### src/rtl/axil_regbank_pkg.sv
// axil_regbank_pkg: shared response codes, register kinds and helpers for the register bank
package axil_regbank_pkg;
  localparam logic [1:0] RESP_OKAY = 2'b00;
  localparam logic [1:0] RESP_SLVERR = 2'b10;
  typedef enum logic [1:0] {REG_RW, REG_RO, REG_SHADOW} reg_kind_e;
  function automatic int addr_lsb(input int dw);
    return $clog2(dw / 8);
  endfunction
  function automatic logic [63:0] apply_wstrb(input logic [63:0] old, input logic [63:0] wdata, input logic [7:0] wstrb);
    logic [63:0] r;
    for (int b = 0; b < 8; b++) r[b*8 +: 8] = wstrb[b] ? wdata[b*8 +: 8] : old[b*8 +: 8];
    return r;
  endfunction
  function automatic reg_kind_e reg_kind(input logic ro, input logic sh);
    return ro ? REG_RO : (sh ? REG_SHADOW : REG_RW);
  endfunction
endpackage

### src/rtl/axil_regbank_if.sv
// axil_regbank_if: AXI4-Lite bus bundle between the PS master and the register bank
interface axil_regbank_if #(parameter int AW = 6, parameter int DW = 32);
  logic awvalid, awready;
  logic [AW-1:0] awaddr;
  logic [2:0] awprot;
  logic wvalid, wready;
  logic [DW-1:0] wdata;
  logic [DW/8-1:0] wstrb;
  logic bvalid, bready;
  logic [1:0] bresp;
  logic arvalid, arready;
  logic [AW-1:0] araddr;
  logic [2:0] arprot;
  logic rvalid, rready;
  logic [DW-1:0] rdata;
  logic [1:0] rresp;
  modport master (
    output awvalid, awaddr, awprot, wvalid, wdata, wstrb, bready, arvalid, araddr, arprot, rready,
    input awready, wready, bvalid, bresp, arready, rvalid, rdata, rresp
  );
  modport slave (
    input awvalid, awaddr, awprot, wvalid, wdata, wstrb, bready, arvalid, araddr, arprot, rready,
    output awready, wready, bvalid, bresp, arready, rvalid, rdata, rresp
  );
endinterface

### src/rtl/axil_regbank_skid.sv
// axil_regbank_skid: single-entry skid buffer with combinational pass-through, ready high while empty
module axil_regbank_skid #(parameter int W = 8) (
  input  logic         clk,
  input  logic         rst,
  input  logic         i_valid,
  output logic         o_ready,
  input  logic [W-1:0] i_data,
  output logic         o_valid,
  input  logic         i_ready,
  output logic [W-1:0] o_data
);
  logic valid_q, valid_d;
  logic [W-1:0] data_q, data_d;
  assign o_ready = !valid_q;
  assign o_valid = i_valid || valid_q;
  assign o_data = valid_q ? data_q : i_data;
  // park the offered beat when the consumer stalls, release it once drained
  always_comb begin
    valid_d = o_valid && !i_ready;
    data_d = valid_q ? data_q : i_data;
  end
  // skid storage
  always_ff @(posedge clk or posedge rst)
    if (rst) begin
      valid_q <= 1'b0;
      data_q <= '0;
    end else begin
      valid_q <= valid_d;
      data_q <= data_d;
    end
endmodule

### src/rtl/axil_regbank.sv
// axil_regbank: AXI4-Lite register bank with plain, read-only and frame-committed shadow registers
module axil_regbank import axil_regbank_pkg::*; #(
  parameter int C_AXI_ADDR_WIDTH = 6,
  parameter int C_AXI_DATA_WIDTH = 32,
  parameter int N_REGS = 8,
  parameter logic [N_REGS*C_AXI_DATA_WIDTH-1:0] RESET_VALUES = '0,
  parameter logic [N_REGS-1:0] RO_MASK = '0,
  parameter logic [N_REGS-1:0] SHADOW_MASK = '0,
  parameter bit OPT_LOWPOWER = 1'b0
) (
  input  logic                                 S_AXI_ACLK,
  input  logic                                 i_reset,
  axil_regbank_if.slave                        s_axi,
  output logic [N_REGS*C_AXI_DATA_WIDTH-1:0]   o_ctrl,
  input  logic [N_REGS*C_AXI_DATA_WIDTH-1:0]   i_status,
  output logic [N_REGS-1:0]                    o_wr_pulse,
  input  logic                                 i_frame_sync,
  output logic                                 o_commit,
  output logic                                 o_pending
);
  localparam int AW = C_AXI_ADDR_WIDTH;
  localparam int DW = C_AXI_DATA_WIDTH;
  localparam int SW = DW / 8;
  localparam int ADDRLSB = addr_lsb(DW);
  localparam int IW = AW - ADDRLSB;
  logic aw_valid, w_valid, ar_valid, wr_accept, rd_accept, rd_hit;
  logic commit_d, commit_q, bvalid_q, bvalid_d, rvalid_q, rvalid_d;
  logic [1:0] bresp_q, bresp_d, rresp_q, rresp_d;
  logic [AW-1:0] aw_addr, ar_addr;
  logic [DW+SW-1:0] w_beat;
  logic [DW-1:0] wdata, rd_val, rdata_q, rdata_d;
  logic [SW-1:0] wstrb;
  logic [IW-1:0] wr_idx, rd_idx;
  logic [N_REGS-1:0] hit, pend;
  logic [N_REGS-1:0][DW-1:0] rd_vals;
  logic unused_ok;
  axil_regbank_skid #(.W(AW)) u_aw (
    .clk(S_AXI_ACLK), .rst(i_reset), .i_valid(s_axi.awvalid), .o_ready(s_axi.awready),
    .i_data(s_axi.awaddr), .o_valid(aw_valid), .i_ready(wr_accept), .o_data(aw_addr)
  );
  axil_regbank_skid #(.W(DW+SW)) u_w (
    .clk(S_AXI_ACLK), .rst(i_reset), .i_valid(s_axi.wvalid), .o_ready(s_axi.wready),
    .i_data({s_axi.wstrb, s_axi.wdata}), .o_valid(w_valid), .i_ready(wr_accept), .o_data(w_beat)
  );
  axil_regbank_skid #(.W(AW)) u_ar (
    .clk(S_AXI_ACLK), .rst(i_reset), .i_valid(s_axi.arvalid), .o_ready(s_axi.arready),
    .i_data(s_axi.araddr), .o_valid(ar_valid), .i_ready(rd_accept), .o_data(ar_addr)
  );
  assign wdata = w_beat[DW-1:0];
  assign wstrb = w_beat[DW+SW-1:DW];
  assign wr_idx = aw_addr[AW-1:ADDRLSB];
  assign rd_idx = ar_addr[AW-1:ADDRLSB];
  assign wr_accept = aw_valid && w_valid && (!bvalid_q || s_axi.bready);
  assign rd_accept = ar_valid && (!rvalid_q || s_axi.rready);
  assign commit_d = i_frame_sync && |pend;
  assign unused_ok = ^{s_axi.awprot, s_axi.arprot, aw_addr, ar_addr, i_status};
  for (genvar i = 0; i < N_REGS; i++) begin : g_reg
    localparam reg_kind_e K = reg_kind(RO_MASK[i], SHADOW_MASK[i]);
    localparam logic [DW-1:0] RV = RESET_VALUES[i*DW +: DW];
    logic [DW-1:0] live_q, live_d, shad_q, shad_d;
    logic pend_q, pend_d, pulse_q, pulse_d, wr_rw, wr_sh;
    assign hit[i] = wr_accept && wr_idx == IW'(i) && K != REG_RO;
    assign wr_rw = hit[i] && K == REG_RW;
    assign wr_sh = hit[i] && K == REG_SHADOW;
    // plain writes land live at once; shadow writes park until a frame commit, which uses the pre-write shadow
    always_comb begin
      live_d = wr_rw ? DW'(apply_wstrb(64'(live_q), 64'(wdata), 8'(wstrb))) : ((commit_d && pend_q) ? shad_q : live_q);
      shad_d = wr_sh ? DW'(apply_wstrb(64'(shad_q), 64'(wdata), 8'(wstrb))) : shad_q;
      pend_d = wr_sh || (pend_q && !commit_d);
      pulse_d = wr_rw || (commit_d && pend_q);
    end
    // per-register storage
    always_ff @(posedge S_AXI_ACLK or posedge i_reset)
      if (i_reset) begin
        live_q <= RV;
        shad_q <= RV;
        pend_q <= 1'b0;
        pulse_q <= 1'b0;
      end else begin
        live_q <= live_d;
        shad_q <= shad_d;
        pend_q <= pend_d;
        pulse_q <= pulse_d;
      end
    assign o_ctrl[i*DW +: DW] = live_q;
    assign o_wr_pulse[i] = pulse_q;
    assign pend[i] = pend_q;
    assign rd_vals[i] = (K == REG_RO) ? i_status[i*DW +: DW] : live_q;
  end
  // read mux: unmapped indices return zero and flag a miss
  always_comb begin
    rd_val = '0;
    rd_hit = 1'b0;
    for (int k = 0; k < N_REGS; k++) begin
      rd_val = (rd_idx == IW'(k)) ? rd_vals[k] : rd_val;
      rd_hit = rd_hit || rd_idx == IW'(k);
    end
  end
  // response channel next state: hold each response until the master takes it
  always_comb begin
    bvalid_d = wr_accept || (bvalid_q && !s_axi.bready);
    bresp_d = wr_accept ? (|hit ? RESP_OKAY : RESP_SLVERR) : bresp_q;
    rvalid_d = rd_accept || (rvalid_q && !s_axi.rready);
    rresp_d = rd_accept ? (rd_hit ? RESP_OKAY : RESP_SLVERR) : rresp_q;
    rdata_d = rd_accept ? rd_val : ((OPT_LOWPOWER && !rvalid_d) ? '0 : rdata_q);
  end
  // response and commit registers
  always_ff @(posedge S_AXI_ACLK or posedge i_reset)
    if (i_reset) begin
      bvalid_q <= 1'b0;
      bresp_q <= RESP_OKAY;
      rvalid_q <= 1'b0;
      rresp_q <= RESP_OKAY;
      rdata_q <= '0;
      commit_q <= 1'b0;
    end else begin
      bvalid_q <= bvalid_d;
      bresp_q <= bresp_d;
      rvalid_q <= rvalid_d;
      rresp_q <= rresp_d;
      rdata_q <= rdata_d;
      commit_q <= commit_d;
    end
  assign s_axi.bvalid = bvalid_q;
  assign s_axi.bresp = bresp_q;
  assign s_axi.rvalid = rvalid_q;
  assign s_axi.rresp = rresp_q;
  assign s_axi.rdata = rdata_q;
  assign o_commit = commit_q;
  assign o_pending = |pend;
endmodule

### src/flat_wrapper.sv
// flat-port wrapper written by rule: the top's interface ports become plain ports
module axil_regbank_flat import axil_regbank_pkg::*;
#(
  parameter int C_AXI_ADDR_WIDTH = 6,
  parameter int C_AXI_DATA_WIDTH = 32,
  parameter int N_REGS = 8,
  parameter logic [N_REGS*C_AXI_DATA_WIDTH-1:0] RESET_VALUES = '0,
  parameter logic [N_REGS-1:0] RO_MASK = '0,
  parameter logic [N_REGS-1:0] SHADOW_MASK = '0,
  parameter bit OPT_LOWPOWER = 1'b0
)
  (S_AXI_ACLK, i_reset, o_ctrl, i_status, o_wr_pulse, i_frame_sync, o_commit, o_pending, s_axi_awvalid, s_axi_awaddr, s_axi_awprot, s_axi_wvalid, s_axi_wdata, s_axi_wstrb, s_axi_bready, s_axi_arvalid, s_axi_araddr, s_axi_arprot, s_axi_rready, s_axi_awready, s_axi_wready, s_axi_bvalid, s_axi_bresp, s_axi_arready, s_axi_rvalid, s_axi_rdata, s_axi_rresp);
  axil_regbank_if #(.AW(6), .DW(32)) s_axi_i ();
  input  logic S_AXI_ACLK;
  input  logic i_reset;
  output logic [N_REGS*C_AXI_DATA_WIDTH-1:0] o_ctrl;
  input  logic [N_REGS*C_AXI_DATA_WIDTH-1:0] i_status;
  output logic [N_REGS-1:0] o_wr_pulse;
  input  logic i_frame_sync;
  output logic o_commit;
  output logic o_pending;
  input wire logic [$bits(s_axi_i.awvalid)-1:0] s_axi_awvalid;
  input wire logic [$bits(s_axi_i.awaddr)-1:0] s_axi_awaddr;
  input wire logic [$bits(s_axi_i.awprot)-1:0] s_axi_awprot;
  input wire logic [$bits(s_axi_i.wvalid)-1:0] s_axi_wvalid;
  input wire logic [$bits(s_axi_i.wdata)-1:0] s_axi_wdata;
  input wire logic [$bits(s_axi_i.wstrb)-1:0] s_axi_wstrb;
  input wire logic [$bits(s_axi_i.bready)-1:0] s_axi_bready;
  input wire logic [$bits(s_axi_i.arvalid)-1:0] s_axi_arvalid;
  input wire logic [$bits(s_axi_i.araddr)-1:0] s_axi_araddr;
  input wire logic [$bits(s_axi_i.arprot)-1:0] s_axi_arprot;
  input wire logic [$bits(s_axi_i.rready)-1:0] s_axi_rready;
  output wire logic [$bits(s_axi_i.awready)-1:0] s_axi_awready;
  output wire logic [$bits(s_axi_i.wready)-1:0] s_axi_wready;
  output wire logic [$bits(s_axi_i.bvalid)-1:0] s_axi_bvalid;
  output wire logic [$bits(s_axi_i.bresp)-1:0] s_axi_bresp;
  output wire logic [$bits(s_axi_i.arready)-1:0] s_axi_arready;
  output wire logic [$bits(s_axi_i.rvalid)-1:0] s_axi_rvalid;
  output wire logic [$bits(s_axi_i.rdata)-1:0] s_axi_rdata;
  output wire logic [$bits(s_axi_i.rresp)-1:0] s_axi_rresp;
  assign s_axi_i.awvalid = s_axi_awvalid;
  assign s_axi_i.awaddr = s_axi_awaddr;
  assign s_axi_i.awprot = s_axi_awprot;
  assign s_axi_i.wvalid = s_axi_wvalid;
  assign s_axi_i.wdata = s_axi_wdata;
  assign s_axi_i.wstrb = s_axi_wstrb;
  assign s_axi_i.bready = s_axi_bready;
  assign s_axi_i.arvalid = s_axi_arvalid;
  assign s_axi_i.araddr = s_axi_araddr;
  assign s_axi_i.arprot = s_axi_arprot;
  assign s_axi_i.rready = s_axi_rready;
  assign s_axi_awready = s_axi_i.awready;
  assign s_axi_wready = s_axi_i.wready;
  assign s_axi_bvalid = s_axi_i.bvalid;
  assign s_axi_bresp = s_axi_i.bresp;
  assign s_axi_arready = s_axi_i.arready;
  assign s_axi_rvalid = s_axi_i.rvalid;
  assign s_axi_rdata = s_axi_i.rdata;
  assign s_axi_rresp = s_axi_i.rresp;
  axil_regbank #(.C_AXI_ADDR_WIDTH(C_AXI_ADDR_WIDTH), .C_AXI_DATA_WIDTH(C_AXI_DATA_WIDTH), .N_REGS(N_REGS), .RESET_VALUES(RESET_VALUES), .RO_MASK(RO_MASK), .SHADOW_MASK(SHADOW_MASK), .OPT_LOWPOWER(OPT_LOWPOWER)) u_core (.S_AXI_ACLK(S_AXI_ACLK), .i_reset(i_reset), .s_axi(s_axi_i), .o_ctrl(o_ctrl), .i_status(i_status), .o_wr_pulse(o_wr_pulse), .i_frame_sync(i_frame_sync), .o_commit(o_commit), .o_pending(o_pending));
endmodule
### config.mk
export PLATFORM = asap7
export DESIGN_NAME = axil_regbank_flat
export DESIGN_NICKNAME = d
export VERILOG_FILES = /design/src/rtl/axil_regbank_pkg.sv /design/src/rtl/axil_regbank_if.sv /design/src/rtl/axil_regbank_skid.sv /design/src/rtl/axil_regbank.sv /design/src/flat_wrapper.sv
export SDC_FILE = /design/constraint.sdc
export NUM_CORES = 1
export LEC_CHECK = 0
export BUFFER_PORTS_ARGS = -buffer_cell BUFx3_ASAP7_75t_R
export CORE_UTILIZATION = 49
export CORNER = BC
export CTS_CLUSTER_SIZE = 8
export DETAILED_ROUTE_END_ITERATION = 8
export PLACE_DENSITY = 0.8
export SKIP_LAST_GASP = 1
export SLEW_MARGIN = 30
export SYNTH_ARGS = -nofsm -noshare
export SYNTH_HDL_FRONTEND = slang
export SYNTH_SLANG_ARGS = --single-unit
### constraint.sdc
# times in ps, capacitances in fF
create_clock -name S_AXI_ACLK -period 740 [get_ports S_AXI_ACLK]
set_input_delay 37 -clock S_AXI_ACLK [delete_from_list [all_inputs] [get_ports S_AXI_ACLK]]
set_output_delay 37 -clock S_AXI_ACLK [all_outputs]
set_load 1 [all_outputs]
# Word level (Yosys, flattened, before mapping)

Index checks and enable logic that the tools add are counted.

Multiplexer cells: 33
Equal/unequal tests: 46
Reductions and logical operators: 109

Operator list:

| kind                                                                  | count |
|---|---|
| 32-bit two-way mux                                                    | 24 |
| 2-bit inequality test, second input constant                          | 32 |
| 2-bit AND reduction                                                   | 32 |
| 36-bit two-way mux                                                    | 1 |
| 1-bit logical AND                                                     | 33 |
| 4-bit by 3-bit equality test with 1-bit output, second input constant | 8 |
| 8-bit two-way mux                                                     | 4 |
| 1-bit logical OR                                                      | 22 |
| 4-bit by 2-bit equality test with 1-bit output, second input constant | 4 |
| 2-bit nonzero test                                                    | 8 |
| 8-bit OR reduction                                                    | 2 |
| 6-bit two-way mux                                                     | 2 |
| 1-bit logical NOT                                                     | 10 |
| 4-bit by 1-bit equality test with 1-bit output, second input constant | 2 |
| 4-bit logical NOT                                                     | 2 |
| 2-bit two-way mux                                                     | 2 |

Input port bits: 318
Output and inout bits: 307
Flip-flop bits (word level): 362
Logic and storage cells: 250

# Longest topological paths before layout

Gate-level depths: netlist of run 1.

Word-level depth: 10
Mapped depth: 10
Gate-level depth less buffers: 6

# Hierarchy

A second synthesis of run 1 with hierarchy kept.

Cell total of the unflattened synthesis: 1570
Area, all modules: 248.035 sq um

Modules (own cells, without submodules):

| module                              | cells an instance | area an instance (sq um) | instances | sequential area each (sq um) |
|---|---|---|---|---|
| axil_regbank                        | 1396              | 216.309                  | 1         | 117.136 |
| axil_regbank_skid (u_core.u_w)      | 122               | 22.482                   | 1         | 14.026 |
| axil_regbank_skid (u_core.u_ar ...) | 26                | 4.622                    | 2         | 2.654 |

# Worst setup path after synthesis of run 1

OpenSTA, ideal clock, no wires.

Path type: register to register
Start: register u_core.u_aw.valid_q
End: register u_core.g_reg[3].live_q[10]
Stages on the path, launching flop included: 10
Data required time: 724.4 ps
Arrival time: 211.7 ps
Library setup time: 15.6 ps
Path slack: 512.7 ps
Period minus slack after synthesis: 227.3 ps
Buffers on the path: 4
Cell sequence: DFFASRHQNx1 -> BUFx6f -> BUFx12f -> AND2x2 -> OR4x1 -> OR3x1 -> BUFx3 -> OA21x2 -> BUFx4f -> OAI22x1

Cells in the longest elaborated chain, start to end: 6
Elaborated cells on any way between the ends: 10
Classes of those cells: eq/ne (2); mux (2); reduce/logical (6)

Ends and longest elaborated chain:

| item                                                                  | line                    | text |
|---|---|---|
| from (decl)                                                           | axil_regbank_skid.sv:12 | `logic valid_q, valid_d;` |
| from (signal assigned)                                                | axil_regbank_skid.sv:28 | `valid_q <= valid_d;` |
| branches (longest 3 deep; another with 6-bit two-way mux)             | n/a                     |  |
| 1-bit logical AND *                                                   | axil_regbank.sv:62      | `assign hit[i] = wr_accept && wr_idx == IW'(i) && K != REG_RO;` |
| 2-bit inequality test (no line) or 2-bit nonzero test (tied branches) | n/a                     |  |
| 2-bit AND reduction (no line)                                         | n/a                     |  |
| to (signal assigned)                                                  | axil_regbank.sv:80      | `live_q <= live_d;` |
| to (decl)                                                             | axil_regbank.sv:60      | `logic [DW-1:0] live_q, live_d, shad_q, shad_d;` |

Every way passes the cells marked *.
A chain may end at the register's enable or synchronous reset.

# Final worst setup path of run 1

Start: register u_core.u_ar.valid_q
End: register u_core.rdata_q[10] (netlist: u_core.s_axi.rdata[10])

Cells in the longest elaborated chain, start to end: 10
Elaborated cells on any way between the ends: 19
Classes of those cells: eq/ne (7); mux (9); reduce/logical (3)

Ends and longest elaborated chain:

| item                            | line                    | text |
|---|---|---|
| from (decl)                     | axil_regbank_skid.sv:12 |  |
| from (signal assigned)          | axil_regbank_skid.sv:28 |  |
| 6-bit two-way mux               | n/a                     |  |
| 4-bit logical NOT               | axil_regbank.sv:95      | `rd_val = (rd_idx == IW'(k)) ? rd_vals[k] : rd_val;` |
| 32-bit two-way mux (8 in a row) | axil_regbank.sv:95      |  |
| to (signal assigned)            | axil_regbank.sv:121     | `rdata_q <= rdata_d;` |
| to (decl)                       | axil_regbank.sv:31      | `logic [DW-1:0] wdata, rd_val, rdata_q, rdata_d;` |

Parallel ways exist; a longest one is shown, timed or not.

==> results of run 1 <==
==> routing by layer <==
layer / part of all wire (%) / vias up / wire length [µm] / global-route usage [%]
M3: 45 / 2970 / 4370 / 31.4
M6: 0.031 / 2 / 3 / 0.00918
M4: 22 / 357 / 2180 / 10.2
M2: 29 / 12900 / 2870 / 37.0
M5: 3.4 / 10 / 334 / 3.46
M7: 0.041 / - / 4 / 0.0656
M1: - / 7557 / - / -
==> what timing repair did <==
action / in CTS / in global routing
setup endpoints to repair: 0 / 0
endpoints found under the hold margin: 115 / 14
hold buffers: 98 / 2
==> tightest hold or removal path: stages <==
cell and delay (ps):
BUFx2 10, BUFx2 12, BUFx2 12, BUFx3 12, INVx3 14
==> registers in the layout (all words and copies together), names as in the netlist, 4 cells and up <==
| register | count |
|---|---|
| u_core.u_ar.data_q | 4 |
| u_core.g.pulse_q | 8 |
| u_core.u_w.data_q | 36 |
| u_core.g.pend_q | 8 |
| u_core.u_aw.data_q | 4 |
| u_core.g.live_q | 256 |
| u_core.s_axi.rdata | 32 |
==> final cells by class <==
type | count | share of cell area, %
Tap cell | 178 | 1.48
Clock buffer | 50 | 4.37
Tie cell | 358 | 4.47
Timing Repair Buffer | 481 | 12.2
Multi-Input combinational cell | 1004 | 34.2
Clock inverter | 4 | 0.212
Inverter | 364 | 4.60
Sequential cell | 356 | 38.5
==> kinds of logic (layout without fill, tap and decap cells) <==
logic type | after synthesis | after routing | synth area share [%]
buffers and inverters | 549 | 899 | 11.4
AOI/OAI and AO/OA | 532 | 532 | 26.4
and+or+nand+nor | 472 | 472 | 15.2
DFF | 356 | 356 | 47.0
other | 2 | 358 | 0.0304
==> cell usage in the layout (no fill, tap or decap), drive strengths merged, types with 49 or more instances in the layout <==
master,count
OR3,70
AO21,49
DFFASRHQN,356
NOR2,82
OA21,58
AND3,129
INV,367
TIEHI,356
NAND2,108
OAI22,210
AOI221,57
BUF,531
==> Yosys cell counts (all sizes together) (7+ instances only) <==
master     number
INV           364
DFFASRHQN     356
OAI22         210
BUF           185
AND3          129
NAND2         108
NOR2           82
OR3            70
OA21           58
AOI221         57
AO21           49
AO22           31
OA31           30
OA211          28
OR2            21
OR5            21
AOI21          20
OR4            16
AO32           14
AND2           12
OAI21          11
NAND3           7
==> through the flow <==
step	area, µm²	total power (µW)	utilization, %	hold WS (ps)	worst slack (ps)
global route	351	3850	60.4	0.624	330
detailed placement	325	2800	56.0	38.6	335
finish	351	3770	60.4	2.82	330
global placement	324	2780	55.9	37.7	331
floorplan	303	2230	-	36.9	21.0
CTS	348	3740	60.0	0.660	330
==> worst min-delay path by stage <==
stage	from	to	cells after the start
after floorplan	u_core.g_reg[4].live_q[0]	u_core.g_reg[4].live_q[0]	1
after global placement	u_core.g_reg[4].live_q[5]	u_core.g_reg[4].live_q[5]	1
after detailed placement	u_core.g_reg[2].live_q[6]	u_core.g_reg[2].live_q[6]	1
after CTS	s_axi_rready	u_core.s_axi.rvalid	4
after global routing	i_reset	u_core.u_w.data_q[11]	5
final	i_reset	u_core.u_w.data_q[11]	5
==> where the power goes <==
part | switching [µW] | internal [µW] | total, µW
Combinational | 749 | 709 | 1460
Clock | 331 | 594 | 925
Sequential | 298 | 1080 | 1380
==> results.toml, run 1 <==
[clock_network]
ctsResizeCount = 0
cts-root-buf = "BUFx8"
cts_max_level = 2
cts.clk_slew.worst_paths_ps = 8
cts-buffers-inserted = 50
numClockSinks = 356
clk_latency_ps = 76
cts_buffer_depth = 3
cts_tree = "built"
cts_setup_buffers = 0

[synth]
synth.largest_area_cell = "DFFASRHQNx1"
synth.avg_cell_area_um2 = 0.150
synth_async_sr_flop_share_pct = 100
syn_inst = 1911
yosysWarnings = 1
synthDistinctLibCells = 45
yosysTopAreaCellShare_pct = 47.0
ys_top_cells_by_area = "DFFASRHQNx1 (47%), OAI22x1 (11%), INVx1 (5.4%)"
syn-cell-area_um2 = 287
yosysSeqAreaShare_pct = 47.0
ys_ff_latch = 356
synthFlopType = "DFFASRHQNx1"

[run_status]
status = "finished, final reports clean"

[worst_setup_path]
rr_endpoint = "u_core.s_axi.rdata[10]"
cp-startpoint = "u_core.u_ar.valid_q"
timing_worst_setup_path_type = "flop to flop"
cp-start-kind = "flop"
path_depth = 5
critical_path.max_stage_delay_ps = 98
crit_buf_inv = 1
rr_worst_depth = 5
cp_cell_sequence = "OR3x1, BUFx3, AO22x1, OAI22x1, OA31x2"
r2r-start = "u_core.u_ar.valid_q"
r2r_slack_ps = 330
cp-end-kind = "flop"
crit_slowest_cell = "DFFASRHQNx1"
worstPathRequired_ps = 796
cp-endpoint = "u_core.s_axi.rdata[10]"
crit_family = "compound AO/OA/AOI/OAI gates"
arrival_ps = 465
crit_fanout = 26

[global_routing]
grt_pass1_vias = 20700
grt_max_degree = 100
grt_pass1_wl_um = 13500
track_usage_pct = 16.5
grt-ovfl-total = 0

[power]
ir_drop_mv = 3.05
p_leak_uw = 0.164
power.density_nw_per_um2 = 10700

[timing]
rsz0062_at_grt = "no"
min_period_ps = 410
fin_skew_ps = 8.14
slew_viol_final = 0
worst_pin_slew_ps = 287
finalHoldViolCount = 0
max_freq_mhz = 2440
tns_ps = 0
slew_headroom_pct = 10.4
setup_violations = 0
finalCritPeriodShare_pct = 55.4

[placement]
gp_congestion = 0.616
port_buffers = 356
hpwl_um = 6710
placedCellCount = 2632

[finish]
drive_gt1_share_pct = 27.9
seqCellArea_um2 = 135
area_delta_synth_final_pct = 22.0
antennaDiodeCount = 0
nets = 2933
nFillCells = 2695
instances_no_fill = 2795
multi_input_area_um2 = 120

[die]
die_h_um = 26.2
die-area_um2 = 687
die_w_um = 26.2
start_util_pct = 49.5
rows = 89
core-area_um2 = 580
io_pins = 625

[route]
drt-initial-drc-count = 661
post_drt_via_cell_ratio = 8.53
wl_per_cell_um = 3.49
firstDrtPassIters = 5
num_vias = 23800
drtAntennaViolNets = 0
wirelength_um = 9770
drc = 0

[worst_hold_path]
hp-class = "input port to async pin"

[flow_run]
maxCapViolations = 0
Power figures use the tool's default switching activity.
==> run 2: changes to the inputs <==
- clock period: 740 -> 341 ps (I/O delays scaled with it)
==> results.toml, run 2 (same netlist as run 1, synthesis figures left out) <==
[run_status]
status = "finished, final reports clean"

[die]
die_h_um = 26.2
die_w_um = 26.2
io_pins = 625
rows = 89
core-area_um2 = 580
die-area_um2 = 687
start_util_pct = 49.5

[worst_setup_path]
cp-start-kind = "flop"
crit_fanout = 19
crit_slowest_cell = "NAND2x1"
cpMostUsedCell = "NAND2x1"
worstPathRequired_ps = 406
arrival_ps = 394
cp-end-kind = "flop"
cp_cell_sequence = "BUFx3, NAND2x1, OA21x2, INVx1, NAND2x1, NOR2x1, OR3x1"
critical_path.max_stage_delay_ps = 58
timing_worst_setup_path_type = "flop to flop"

[timing]
rsz0062_at_grt = "no"
min_period_ps = 329
slew_headroom_pct = 41.0
setup_ws_ps = 11.5
finalCritPeriodShare_pct = 96.6
setup_violations = 0
worst_pin_slew_ps = 189
fin_skew_ps = 10.5
tns_ps = 0
slew_viol_final = 0
finalHoldViolCount = 0
max_freq_mhz = 3030

[global_routing]
grt_pass1_vias = 21200
grt_max_degree = 86
grt_pass1_wl_um = 13700
track_usage_pct = 16.7
grt-ovfl-total = 0

[finish]
area_delta_synth_final_pct = 23.9
multi_input_area_um2 = 120
design_area_um2 = 356
drive_gt1_share_pct = 30.2
antennaDiodeCount = 0
seqCellArea_um2 = 135
final_common_cell = "BUFx3"
instances_no_fill = 2884
nets = 3022
top_register = "u_core.g.live_q"
final_cell_mix = "BUFx3 (396), DFFASRHQNx1 (356), TIEHIx1 (356)"
largest_reg_flops = 256
nFillCells = 2685

[route]
wl_per_cell_um = 3.38
num_vias = 24200
firstDrtPassIters = 5
drc = 0
post_drt_via_cell_ratio = 8.40
drtAntennaViolNets = 0
wirelength_um = 9740
drt-initial-drc-count = 829

[clock_network]
cts.clk_slew.worst_paths_ps = 9
clk_latency_ps = 78
cts_tree = "built"
cts-root-buf = "BUFx8"
cts-buffers-inserted = 50
cts_buffer_depth = 3
cts_max_level = 2
numClockSinks = 356

[power]
clkPwrFrac_pct = 24.5
switching_share_pct = 36.6
p_sw_uw = 3000
combPwrFrac_pct = 39.2
total_power_uw = 8210
p_leak_uw = 0.168
power_frac_seq_pct = 36.4
intPower_uw = 5210
power.density_nw_per_um2 = 23100
ir_drop_mv = 7.00

[placement]
port_buffers = 356
gp_congestion = 0.630
hpwl_um = 6960
post_dp_cell_area_um2 = 328
pre_cts_ws_ps = 30.5
placedCellCount = 2670

[worst_hold_path]
hp-class = "input port to async pin"

[flow_run]
maxCapViolations = 0
==> run 2: cell types whose count changed in the layout (fill, tap and decap cells not counted) <==
cell / before / now
BUFx12f: 2 / 0
BUFx2: 100 / 160
BUFx16f: 50 / 45
BUFx10: 3 / 0
BUFx6f: 6 / 14
INVx8: 2 / 3
INVx3: 2 / 1
BUFx3: 365 / 396
==> run 2: layout make-up <==
type	count	share of cell area [%]
well taps	178	1.46
repair buffers	570	13.6
clock buffers	50	4.30
flip-flops and latches	356	37.9
multi-input cells	1004	33.6
tie cells	358	4.40
inverters	364	4.55
clock inverters	4	0.209
==> run 2: power groups by stage <==
stage          Clock [µW]  Sequential (µW)  Combinational (µW)
2_1_floorplan           0             2880                1920
3_3_place_gp            0             2970                3070
4_1_cts              2000             2970                3190
3_5_place_dp            0             2990                3100
6_report             2010             2990                3220
5_1_grt              2060             3010                3330
==> run 2: final timing paths <==
| check | cells past startpoint | to | from | slack, ps |
|---|---|---|---|---|
| max | 7 | u_core.g_reg[0].live_q[7] | u_core.u_w.valid_q | 12 |
| min | 6 | u_core.u_ar.data_q[4] | i_reset | 0.1 |
| max reg2reg | 7 | u_core.g_reg[0].live_q[7] | u_core.u_w.valid_q | 12 |
| min reg2reg | 1 | u_core.g_reg[4].live_q[1] | u_core.g_reg[4].live_q[1] | 39 |
| max in group asynchronous | 6 | u_core.g_reg[6].live_q[27] | i_reset | 267 |
| min in group S_AXI_ACLK | 7 | u_core.g_reg[7].live_q[4] | s_axi_wdata[4] | 3 |
==> run 2: what timing repair did <==
action / in CTS / in global routing
hold buffers: 160 / 0
setup endpoints to repair: 0 / 0
endpoints found under the hold margin: 407 / 0
gates resized for setup: 0 / 0
setup buffers: 0 / 0
==> run 2: stage by stage <==
| stage | util (%) | hold WS [ps] |
|---|---|---|
| final | 61.4 | 0.0965 |
| after global routing | 61.4 | 1.63 |
| after CTS | 61.4 | 0.437 |
| after detailed placement | 56.6 | 24.6 |
| after floorplan | - | 19.4 |
| after global placement | 56.6 | 25.1 |
==> run 2: layer usage <==
layer  GRT usage [%]  wire length [µm]  up-vias
M1                 -                 -     7735
M2              37.7              2800    12900
M3              31.0              4320     3181
M4              10.5              2260      402
M5              3.61               362        6
M6                 0                 1        2
M7             0.107                 5        -
==> run 2: worst max-delay path, delay by kind of cell (launching register included) <==
kind | cells | cell delay [ps]
buf+inv | 2 | 90
compound gates | 1 | 43
simple gates | 4 | 116
flops | 1 | 56
==> run 3: changes to the inputs <==
- ABC_CLOCK_PERIOD_IN_PS: default -> 341
- BUFFER_PORTS_ARGS: -buffer_cell BUFx3_ASAP7_75t_R -> default
- CELL_PAD_IN_SITES_DETAIL_PLACEMENT: default -> 0
- CELL_PAD_IN_SITES_GLOBAL_PLACEMENT: default -> 1
- CORE_UTILIZATION: 49 -> 46
- DONT_BUFFER_PORTS: default -> 1
==> results.toml, run 3 (same netlist as run 1, synthesis figures left out) <==
[clock_network]
cts-buffers-inserted = 50
cts_setup_buffers = 0
cts_max_level = 2
cts_tree = "built"
clk_latency_ps = 77
numClockSinks = 356
cts.clk_slew.worst_paths_ps = 9
cts-root-buf = "BUFx8"
hold_buffers = 246
cts_buffer_depth = 3

[worst_setup_path]
crit_slowest_cell = "DFFASRHQNx1"
rr_worst_depth = 7
crit_fanout = 21
r2r_slack_ps = 16
timing_worst_setup_path_type = "flop to flop"
rr_endpoint = "u_core.s_axi.rdata[12]"
arrival_ps = 380
r2r-start = "u_core.u_ar.valid_q"
cp-end-kind = "flop"
critical_path.max_stage_delay_ps = 57
cp-start-kind = "flop"
cp_cell_sequence = "BUFx3, OR2x2, AND2x4, INVx4, OA211x2, AO22x1, OA31x2"
worstPathRequired_ps = 396

[die]
start_util_pct = 46.4
io_pins = 625
die_w_um = 27.0
rows = 92
die-area_um2 = 729
core-area_um2 = 620
die_h_um = 27.0

[route]
num_vias = 22900
drt-initial-drc-count = 593
drc = 0
wl_m2_um = 3150
m4WireLength_um = 2120
firstDrtPassIters = 7
post_drt_via_cell_ratio = 8.73
dr_wl_m3_um = 4450
drtAntennaViolNets = 0
wl_per_cell_um = 3.83
wirelength_um = 10000

[finish]
nets = 2758
antennaDiodeCount = 0
area_delta_synth_final_pct = 15.5
largest_reg_flops = 256
top_register = "u_core.g.live_q"
seqCellArea_um2 = 135
drive_gt1_share_pct = 22.7
nFillCells = 3036
instances_no_fill = 2626
final_cell_mix = "DFFASRHQNx1 (356), TIEHIx1 (356), INVx1 (353)"
multi_input_area_um2 = 120

[global_routing]
grt_pass1_vias = 19500
grtUsagem4_pct = 10.7
busiest_layer = "M2"
grt_pass1_wl_um = 13800
track_usage_pct = 16.0
gr-usage-m3_pct = 29.9
use_m2_pct = 35.8
grt_max_degree = 78
grt-ovfl-total = 0

[placement]
hpwl_um = 7100
port_buffers = 0
placedCellCount = 2326
gp_congestion = 0.617

[timing]
slew_viol_final = 0
max_freq_mhz = 3080
finalHoldViolCount = 0
min_period_ps = 325
slew_headroom_pct = 40.6
setup_violations = 0
hold_slack_ps = 2.87
finalCritPeriodShare_pct = 95.3
rsz0062_at_grt = "no"
fin_skew_ps = 9.15
tns_ps = 0
worst_pin_slew_ps = 190

[power]
p_leak_uw = 0.149
power.density_nw_per_um2 = 22400
ir_drop_mv = 5.79

[worst_hold_path]
hp-class = "input port to async pin"

[flow_run]
maxCapViolations = 0

[run_status]
status = "finished, final reports clean"
[run 3: cell count changes in the layout (fill, tap and decap cells not counted), sizes merged]
cell | previous run | this run
BUF | 620 | 356
[run 3: routing by layer]
metal  up-vias  share of wire [%]
M1        7207                  -
M2       12900                 31
M3        2505                 44
M4         320                 21
M5           4                3.2
M6           0              0.050
M7           -                  0
[run 3: worst max-delay path by stage]
stage,startpoint,to,slack (ps)
after floorplan,i_reset,u_core.g_reg[0].live_q[0],102
after global placement,u_core.u_ar.valid_q,u_core.s_axi.rdata[12],35
after detailed placement,u_core.u_ar.valid_q,u_core.s_axi.rdata[12],34
after CTS,u_core.u_ar.valid_q,u_core.s_axi.rdata[12],24
after global routing,u_core.u_ar.valid_q,u_core.s_axi.rdata[12],14
final,u_core.u_ar.valid_q,u_core.s_axi.rdata[12],16
[run 3: cell type report]
class                           instances  share of cell area, %
Clock buffer                           50                   4.61
Clock inverter                          4                  0.224
Inverter                              364                   4.88
Multi-Input combinational cell       1004                   36.1
Sequential cell                       356                   40.7
Tap cell                              184                   1.62
Tie cell                              358                   4.72
Timing Repair Buffer                  306                   7.23
[run 3: power breakdown]
group / switching, µW / internal (µW) / total, µW
clock network: 716 / 1290 / 2010
registers: 644 / 2350 / 3000
logic: 1480 / 941 / 2420
total: 2840 / 4580 / 7430
[run 3: metrics by stage]
| step | power, µW | utilization [%] | worst slack [ps] | area [µm²] |
|---|---|---|---|---|
| final | 7430 | 53.6 | 16.0 | 332 |
| after global routing | 7620 | 53.6 | 14.3 | 332 |
| after CTS | 7400 | 53.6 | 24.5 | 332 |
| after detailed placement | 5240 | 48.1 | 34.2 | 298 |
| after global placement | 5200 | 48.1 | 34.5 | 298 |
| after floorplan | 4810 | - | 102 | 303 |
[run 3: critical path: cells and delay by family, from the launching register on]
| family | cells | cell delay (ps) |
|---|---|---|
| compound gates | 3 | 104 |
| buf+inv | 2 | 52 |
| flops | 1 | 57 |
| simple gates | 2 | 72 |
